## src/rtl/snes_controller_reader.sv

```systemverilog
// SNES gamepad serial reader: drives latch/clock at a fixed poll rate,
// shifts in the 16-bit word and publishes registered active-low buttons.
//
// Ports:
//   CLK, RST_N         clock, async active-low reset
//   SNES_DATA          serial data from pad (async, active-low)
//   SNES_LATCH         latch pulse to pad
//   SNES_CLK           data clock to pad, idles high
//   B..R               12 button levels, 0 = pressed
//   VALID              last frame carried ID nibble 4'b1111
//   FRAME_DONE         one-cycle pulse when buttons update
module snes_controller_reader #(
  parameter int HALF_CYCLES = 300,
  parameter int POLL_CYCLES = 833333
) (
  input  logic CLK,
  input  logic RST_N,
  input  logic SNES_DATA,
  output logic SNES_LATCH,
  output logic SNES_CLK,
  output logic B,
  output logic Y,
  output logic Select,
  output logic Start,
  output logic Up,
  output logic Down,
  output logic Left,
  output logic Right,
  output logic A,
  output logic X,
  output logic L,
  output logic R,
  output logic VALID,
  output logic FRAME_DONE
);

  localparam int PW =
    (POLL_CYCLES > 1) ? $clog2(POLL_CYCLES) : 1;
  localparam int TW =
    (2 * HALF_CYCLES > 1) ? $clog2(2 * HALF_CYCLES) : 1;

  localparam logic [PW-1:0] POLL_LAST =
    PW'(POLL_CYCLES - 1);
  localparam logic [TW-1:0] HALF_LAST =
    TW'(HALF_CYCLES - 1);
  localparam logic [TW-1:0] LATCH_LAST =
    TW'(2 * HALF_CYCLES - 1);

  typedef enum logic [2:0] {
    IDLE,
    LATCH,
    CLK_LOW,
    CLK_HIGH,
    UPDATE
  } state_t;

  state_t          state;
  state_t          state_n;
  logic [PW-1:0]   poll_cnt;
  logic [TW-1:0]   timer;
  logic [TW-1:0]   timer_n;
  logic [3:0]      idx;
  logic [3:0]      idx_n;
  logic            data_s1;
  logic            data_s2;
  logic [15:0]     shift;
  logic [11:0]     btn;
  logic            wrap;
  logic            capture;

  assign wrap = (poll_cnt == POLL_LAST);

  // timer counts cycles spent in the current state
  always_comb begin
    state_n = state;
    timer_n = timer + 1'b1;
    idx_n   = idx;
    capture = 1'b0;
    unique case (state)
      IDLE: begin
        timer_n = '0;
        if (wrap) state_n = LATCH;
      end
      LATCH: begin
        if (timer == LATCH_LAST) begin
          state_n = CLK_LOW;
          timer_n = '0;
          idx_n   = '0;
        end
      end
      CLK_LOW: begin
        if (timer == HALF_LAST) begin
          capture = 1'b1;
          state_n = CLK_HIGH;
          timer_n = '0;
        end
      end
      CLK_HIGH: begin
        if (timer == HALF_LAST) begin
          timer_n = '0;
          if (idx == 4'd15) begin
            state_n = UPDATE;
          end else begin
            idx_n   = idx + 1'b1;
            state_n = CLK_LOW;
          end
        end
      end
      UPDATE: begin
        timer_n = '0;
        state_n = IDLE;
      end
      default: begin
        timer_n = '0;
        state_n = IDLE;
      end
    endcase
  end

  always_ff @(posedge CLK or negedge RST_N) begin
    if (!RST_N) begin
      state    <= IDLE;
      timer    <= '0;
      idx      <= '0;
      poll_cnt <= '0;
      data_s1  <= 1'b1;
      data_s2  <= 1'b1;
    end else begin
      state    <= state_n;
      timer    <= timer_n;
      idx      <= idx_n;
      poll_cnt <= wrap ? '0 : poll_cnt + 1'b1;
      data_s1  <= SNES_DATA;
      data_s2  <= data_s1;
    end
  end

  // pad outputs registered from next state so they
  // change on the same edge as the state itself
  always_ff @(posedge CLK or negedge RST_N) begin
    if (!RST_N) begin
      SNES_LATCH <= 1'b0;
      SNES_CLK   <= 1'b1;
    end else begin
      SNES_LATCH <= (state_n == LATCH);
      SNES_CLK   <= (state_n != CLK_LOW);
    end
  end

  always_ff @(posedge CLK or negedge RST_N) begin
    if (!RST_N) begin
      shift      <= '1;
      btn        <= '1;
      VALID      <= 1'b0;
      FRAME_DONE <= 1'b0;
    end else begin
      if (capture) shift[idx] <= data_s2;
      FRAME_DONE <= (state == UPDATE);
      if (state == UPDATE) begin
        // a missing pad or stuck-low line fails the ID nibble
        if (&shift[15:12]) begin
          btn   <= shift[11:0];
          VALID <= 1'b1;
        end else begin
          btn   <= '1;
          VALID <= 1'b0;
        end
      end
    end
  end

  assign B      = btn[0];
  assign Y      = btn[1];
  assign Select = btn[2];
  assign Start  = btn[3];
  assign Up     = btn[4];
  assign Down   = btn[5];
  assign Left   = btn[6];
  assign Right  = btn[7];
  assign A      = btn[8];
  assign X      = btn[9];
  assign L      = btn[10];
  assign R      = btn[11];

endmodule

```

## config.mk

```make
export PLATFORM = ihp-sg13g2
export DESIGN_NAME = snes_controller_reader
export DESIGN_NICKNAME = d
export VERILOG_FILES = /design/src/rtl/snes_controller_reader.sv
export SDC_FILE = /design/constraint.sdc
export NUM_CORES = 1
export LEC_CHECK = 0
export BUFFER_PORTS_ARGS = -buffer_cell sg13g2_buf_4
export CORE_MARGIN = 20
export CORE_UTILIZATION = 35
export DETAILED_ROUTE_END_ITERATION = 10
export PLACE_DENSITY = 0.6
export RECOVER_POWER = 100
export SYNTH_ARGS = -nofsm -noshare
export SYNTH_HDL_FRONTEND = slang
export SYNTH_SLANG_ARGS = --single-unit
```

## constraint.sdc

```tcl
create_clock -name CLK -period 2.7 [get_ports CLK]
set_input_delay 0.135 -clock CLK [delete_from_list [all_inputs] [get_ports CLK]]
set_output_delay 0.135 -clock CLK [all_outputs]
set_load 0.01 [all_outputs]
```

======== Word level (Yosys, flattened, before mapping) ========
Index checks and enable logic that the tools add are counted.
Widths: inputs -> output; s select.
word-level totals
  output and inout bits ................... 16
  logic and storage cells ................. 57
  bits of input ports ..................... 3
  flip-flop bits (word level) ............. 71
cells by class
  $add $sub $neg .......................... 3
  equal/unequal tests ..................... 13
  mux-type cells .......................... 21
  $lt $le $gt $ge ......................... 2
  reductions and logical operators ........ 6
operators by type and width
  kind                   count
  $add 20x1->20 const B  1
  $eq 20x20->1 const B   1
  $mux 10                2
  $mux 20                1
  $pmux 10 s2            1
  $bwmux 16              1
  $mux 3                 5
  $mux 12                1
  $mux 4                 3
  $pmux 3 s4             1
  $add 10x1->10 const B  1
  $eq 10x10->1 const B   1
  $eq 10x9->1 const B    1
  $pmux 4 s2             1
  $reduce_and 4->1       2
  $eq 3x1->1 const B     2
  $eq 3x2->1 const B     2
  $ne 2x2->1 const B     3
  $lt 4x5->1 const B     1
  $add 4x1->4 const B    1
  $demux 1 s4            1
  $eq 4x4->1 const B     1
  $ge 4x1->1 const B     1
  $mux 1                 4
  6 further kinds        6

======== Depth between registers and ports, before layout ========
Gate-level depths: netlist of run 1.
  depth after elaboration ................. 5
  gate-level depth with buffers ........... 7
  depth with buffers taken out ............ 5

======== Worst setup path after synthesis of run 1 ========
No wires, ideal clock.
  path kind ............................... flip-flop to flip-flop
  from .................................... register timer[0]
  to ...................................... register shift[1]
  stages on the path, launching flop included .. 8
  path buffers ............................ 2
  period minus slack after synthesis ...... 1.326 ns
  library setup time ...................... 0.118 ns
  slack ................................... 1.374 ns
  data arrival time ....................... 1.208 ns
  required time ........................... 2.582 ns
  cells stage by stage .................... dfrbpq_1 > and4_1 > nand4_1 > buf_4 > nor4_2 > buf_8 > nand3_1 > mux2_1
on the way
  cells in the longest elaborated chain, start to end .. 3
RTL lines
  element                         line  text
  start: declaration              60    logic [TW-1:0] timer;
  start signal: assignment        130   timer <= timer_n;
  $eq 10x9->1                     92    if (timer == HALF_LAST) begin
  $mux 1                          92
  $mux 1                          79    unique case (state)
  end signal: indexed assignment  157   if (capture) shift[idx] <= data_s2;
  end: declaration                66    logic [15:0] shift;
Every way passes these cells.
A chain may end at the register's enable or synchronous reset.

======== Final worst setup path of run 1 ========
  from .................................... register timer[0]
  to ...................................... register shift[8]
The elaborated chain is that of the path after synthesis.

==> metrics.txt, run 1 <==
final critical-path share of the clock period 0.653; drt first pass iters 4; CTS tree built; Post-CTS Resized 0; total number of vias 2133; Yosys reg bits 71; Distinct cells, synth 29; IO buf count 18; TritonCTS buffer count 17; TNS Setup 0 ns; first-pass GRT wire length between 10000 and 15000 um; H-Tree Depth 4; status complete, but fails checks; Synth Flop Type dfrbpq_1; slowest stage cell on the critical path nand4_1; TAP cells 0; CTS Sinks 71; Critical Path Start Type flop; CP max stage delay 0.29 ns; wirelength, routed 7780 um; reg2reg path depth 7; Final Non-Filler Cells 361; failing checks fanout limit; worst endpoint required time 2.91 ns; most used cell, CP buf_1; routed length on Metal4 49 um; Metal2 Wirelength roughly 4300 um; Seq. cell area between 0.003 and 0.004 mm2; RSZ-0062 raised after global routing false; power per standard cell area 334 mW/mm2; Die Y 169 um; wire length on Metal3 between 3000 and 4000 um; HPWL reported at the end of detailed placement approximately 5800 um; min Tclk post-route 1.76 ns; Slew Limit Headroom 0.714; routed len/inst 21.5 um; Rows 33; Placed Area 0.00611 mm2; Hold WC Path Type reg2reg; total gr overflow 0; Yosys top cell by area dfrbpq_1; synthesized cell area 0.00580 mm2; Final Skew about 0.0056 ns; hold path depth 0; Die ar. 0.0285 mm2; Design Area, Final 0.00652 mm2; sequential fraction of the synthesis area 0.600; Yosys top cell area share 0.600; worst skew pair latency 0.33 ns; Syn-to-layout area delta 12.5%; antenna viol nets, final 0; post-synthesis instance total 305; Slew @ Worst Pin 0.717 ns; top-count cell post-synth dfrbpq_1; Max-cap violations 0; achievable frequency between 0.5 and 0.6 GHz; mean post-synth cell area around 19 um2; RePlAce Congestion between 0.4 and 0.5; Fin. Hold Viols 0; syn nets 308; Root Buffer buf_4; maximum VDD drop 4.95 mV; YS warnings 1; Initial Util 0.363; Leakage 620 nW; multi-input logic area roughly 0.002 mm2; fillers 976; share of layout cells above drive strength 1 0.0471; clock tree buffer depth 2; vias in the first global route between 2000 and 2500; I/O pins 19; placed cell count 333; Final Setup Violations 0; endpoint type of the worst setup path flop; Total Nets Final 357; max-fanout violation count 1; initial antenna violation count 0; max-slew violation count 0; worst-path cell chain and4_1 > nand4_1 > nor4_1 > buf_1 > buf_1 > nand3_1 > mux2_1; Vias/cell around 6; arrival time at the worst endpoint 1.97 ns; largest net degree at the start of global routing 17; ANT cells 0; Worst Hold Slack 0.192 ns; clock-pin slew on the worst setup and hold paths 0.03 ns; worst setup path class reg2reg; gr usage total 0.0408; top cells by area, synth dfrbpq_1 60%, mux2_1 5.0%, xnor2_1 4.0%; drt first-iter violations 67; Core Region 0.0160 mm2; Max FO, Critical Path 8; die extent in x ~170 um; top cells by count, synth 71 x dfrbpq_1, 40 x inv_1, 31 x nor2_1, 25 x nand3_1; Remaining DRCs 0
-- placed cells by master (no fill, tap or decap) --
cell	count
dfrbpq_1	71
inv_1	49
nor2_1	31
nand3_1	25
buf_1	24
nand2_1	16
xnor2_1	16
mux2_1	16
buf_8	16
a22oi_1	13
dlygate4sd2_1	13
nand4_1	10
xor2_1	10
nor4_1	7
a21oi_1	6
o21ai_1	6
and4_1	5
nor3_1	5
nor2b_1	4
and2_1	4
and3_1	2
or2_1	2
nand2b_1	2
nand3b_1	2
dlygate4sd3_1	2
a221oi_1	1
or3_1	1
a21o_1	1
buf_4	1
-- logic make-up after synthesis --
kind of cell,after synthesis,synth area share
buffers and inverters,49,0.0532
AOI/OAI and AO/OA,27,0.0478
muxes,16,0.0501
xor gates and xnor gates,26,0.0651
and+or+nand+nor,116,0.184
DFF,71,0.600
-- per-layer routing --
metal   GRT usage  vias up  part of all wire
Metal1          -     1191                 -
Metal2     0.0980      922              0.55
Metal3     0.0685       20              0.44
Metal4          0        0            0.0063
Metal5          0        -                 0
-- flip-flops by register name, summed over array words and instances (netlist names) --
name,flops
poll_cnt,20
shift,16
btn,12
timer,10
idx,4
state,3
FRAME_DONE,1
SNES_CLK,1
SNES_LATCH,1
VALID,1
data_s1,1
data_s2,1
-- metrics by stage --
stage | util | setup WS (ns) | power (mW)
4_1_cts | 0.412 | 0.995 | 2.19
5_1_grt | 0.408 | 0.688 | 2.24
2_1_floorplan | - | 1.37 | 1.43
3_5_place_dp | 0.382 | 1.01 | 1.45
6_report | 0.408 | 0.938 | 2.18
3_3_place_gp | 0.382 | 1.07 | 1.45
-- critical path: cells and delay by family (launching register included) --
kind	cells	cell delay (ns)
buffers and inverters	2	0.39
and+or+nand+nor	4	0.88
DFF	1	0.23
muxes	1	0.16
-- final timing paths --
kind	start	to	slack, ns
max	timer[0]	shift[8]	0.94
min in group asynchronous	RST_N	timer[4]	0.41
min reg2reg	data_s1	data_s2	0.19
max reg2reg	timer[0]	shift[8]	0.94
max in group asynchronous	RST_N	poll_cnt[2]	1.57
min	data_s1	data_s2	0.19
-- report_power, final --
group / internal, mW / switching, mW
Clock: 0.456 / 0.282
Combinational: 0.00517 / 0.0147
Sequential: 1.42 / 0.000744
Total: 1.88 / 0.298
-- final cells by class --
cell class,count,area share
Sequential cell,71,0.533
Multi-Input combinational cell,185,0.305
Clock buffer,17,0.0601
Inverter,40,0.0334
Clock inverter,9,0.00751
Timing Repair Buffer,39,0.0607
-- repair_timing --
action	4_1_cts	5_1_grt
hold buffers	2	0
hold endpoints to repair	4	0
setup buffers	0	0
No activity file was read; power rests on OpenSTA's default activity.
==> run 2: changes to the inputs <==
Clock period 2.7 ns to 1.7 ns, I/O delays scaled along.
==> metrics.txt, run 2 (synthesis gave the netlist of run 1 again) <==
slowest stage cell on the critical path nor4_2; setup ws final 0.188 ns (-0.749 ns); reg2reg path depth 6 (-1); drt first-iter violations 84 (+25%); status complete, but fails checks; Final Power 3.47 mW (+59%); Max-cap violations 0 (unchanged); fillers 964 (-1.2%); antenna viol nets, final 0 (unchanged); Remaining DRCs 0 (unchanged); Final Non-Filler Cells 366 (+1.4%); TritonCTS buffer count 17 (unchanged); Syn-to-layout area delta 13.4%; TNS Setup 0 ns (unchanged); endpoint type of the worst setup path flop; Critical R2R Launch timer[0]; Hold WC Path Type reg2reg; initial antenna violation count 0 (unchanged); multi-input logic area 0.00201 mm2 (+1.1%); CP max stage delay 0.29 ns (about the same); TAP cells 0 (unchanged); max-slew violation count 0 (unchanged); Root Buffer buf_4; total gr overflow 0 (unchanged); RePlAce Congestion 0.463 (-0.13%); Reg with most FFs poll_cnt; wirelength, routed 7920 um (+1.9%); Worst Hold Slack 0.191 ns (-0.00109 ns); Leakage 620 nW (about the same); Max FO, Critical Path 8 (unchanged); Final Skew 0.00498 ns (-0.000622 ns); Buf/Inv on CP 1 (-1); IO buf count 18 (unchanged); Initial Util 0.363 (unchanged); delay-heaviest family, CP simple AND/OR/NAND/NOR gates; clock tree buffer depth 2 (unchanged); worst skew pair latency 0.33 ns (about the same); top flop regs poll_cnt (20), shift (16), btn (12); hold path depth 0 (unchanged); RSZ-0062 raised after global routing false; Critical Path Start Type flop; Slew @ Worst Pin 0.380 ns (-0.338 ns); failing checks fanout limit; I/O pins 19 (unchanged); Vias/cell 6.04 (+2.2%); max reg flops 20 (unchanged); Place WS 0.201 ns (-0.810 ns); clock-pin slew on the worst setup and hold paths 0.03 ns (about the same); achievable frequency 0.661 GHz (+17%); power per standard cell area 527 mW/mm2 (+58%); ANT cells 0 (unchanged); Seq. cell area 0.00348 mm2 (unchanged); total number of vias 2211 (+3.7%); min-delay src data_s1; R2R setup slack 0.19 ns (-0.75 ns); worst-path cell chain and4_1 > nand4_1 > nor4_2 > buf_1 > nand3_1 > mux2_1; H-Tree Depth 4 (unchanged); largest net degree at the start of global routing 17 (unchanged); share of layout cells above drive strength 1 0.0519 (+0.00482); max-fanout violation count 1 (unchanged); Post-CTS Setup Bufs 0 (unchanged); drt first pass iters 5 (+1); Total Nets Final 362 (+1.4%); routed len/inst 21.6 um (+0.46%); vias in the first global route 2159 (-4.9%); worst endpoint required time 1.91 ns (-1.00 ns); die extent in x 169 um (unchanged); final critical-path share of the clock period 0.889 (+0.237); Die Y 169 um (unchanged); most common cell after layout, fill and taps aside dfrbpq_1; Die ar. 0.0285 mm2 (unchanged); Final Setup Violations 0 (unchanged); placed cell count 338 (+1.5%); Slew Limit Headroom 0.849 (+0.135); gr usage total 0.0408 (unchanged); min Tclk post-route 1.51 ns (-0.251 ns); CTS tree built; arrival time at the worst endpoint 1.73 ns (-0.24 ns); Worst R2R End shift[11]; maximum VDD drop 13.7 mV (+180%); worst hold path endpoint data_s2; worst setup path class reg2reg; most frequent cells in the layout 71 x dfrbpq_1, 49 x inv_1, 31 x nor2_1, 30 x buf_1, 25 x nand3_1; Core Region 0.0160 mm2 (unchanged); Fin. Hold Viols 0 (unchanged); Rows 33 (unchanged); first-pass GRT wire length 13200 um (-1.0%); HPWL reported at the end of detailed placement 5800 um (+0.76%); CTS Sinks 71 (unchanged)
run 2: changes by cell type in the layout (fill, tap and decap cells not counted):
cell and delta:
dlygate4sd2_1 -1, nor4_2 +2, buf_1 +6, nor4_1 -2
run 2: metrics by stage:
stage / utilization / area, um2
after CTS: 0.414 / 6620
after global placement: 0.384 / 6140
after floorplan: - / 5800
after detailed placement: 0.384 / 6140
after global routing: 0.411 / 6570
final: 0.411 / 6570
run 2: how the worst max path moves through the flow:
stage                      to  depth (start not counted)  slack, ns      from
floorplan            shift[1]                          7       0.37  timer[0]
global placement    shift[11]                          6       0.28  timer[0]
detailed placement  shift[11]                          6       0.20  timer[0]
CTS                 shift[11]                          6       0.19  timer[0]
global route         shift[7]                          6       0.04  timer[0]
finish              shift[11]                          6       0.19  timer[0]
run 2: timing repair:
item,CTS,global route
hold buffers,2,0
hold endpoints to repair,4,0
resized for setup,0,0
run 2: layout make-up:
class                      instances  area share
multi-input combinational        185       0.306
timing repair buffer              44      0.0646
inverter                          40      0.0331
clock inverter                     9     0.00745
sequential                        71       0.529
clock buffer                      17      0.0596
run 2: per-layer routing:
metal   vias up  global-route usage  wire length (um)
Metal1     1205                   -                 -
Metal2      974               0.107              4420
Metal3       32              0.0613              3400
Metal4        0                   0                94
Metal5        -                   0                 0
run 2: report_power, final:
part / internal [mW] / total [mW] / switching, mW
Clock: 0.724 / 1.18 / 0.459
Combinational: 0.00854 / 0.0319 / 0.0233
Sequential: 2.25 / 2.25 / 0.00118
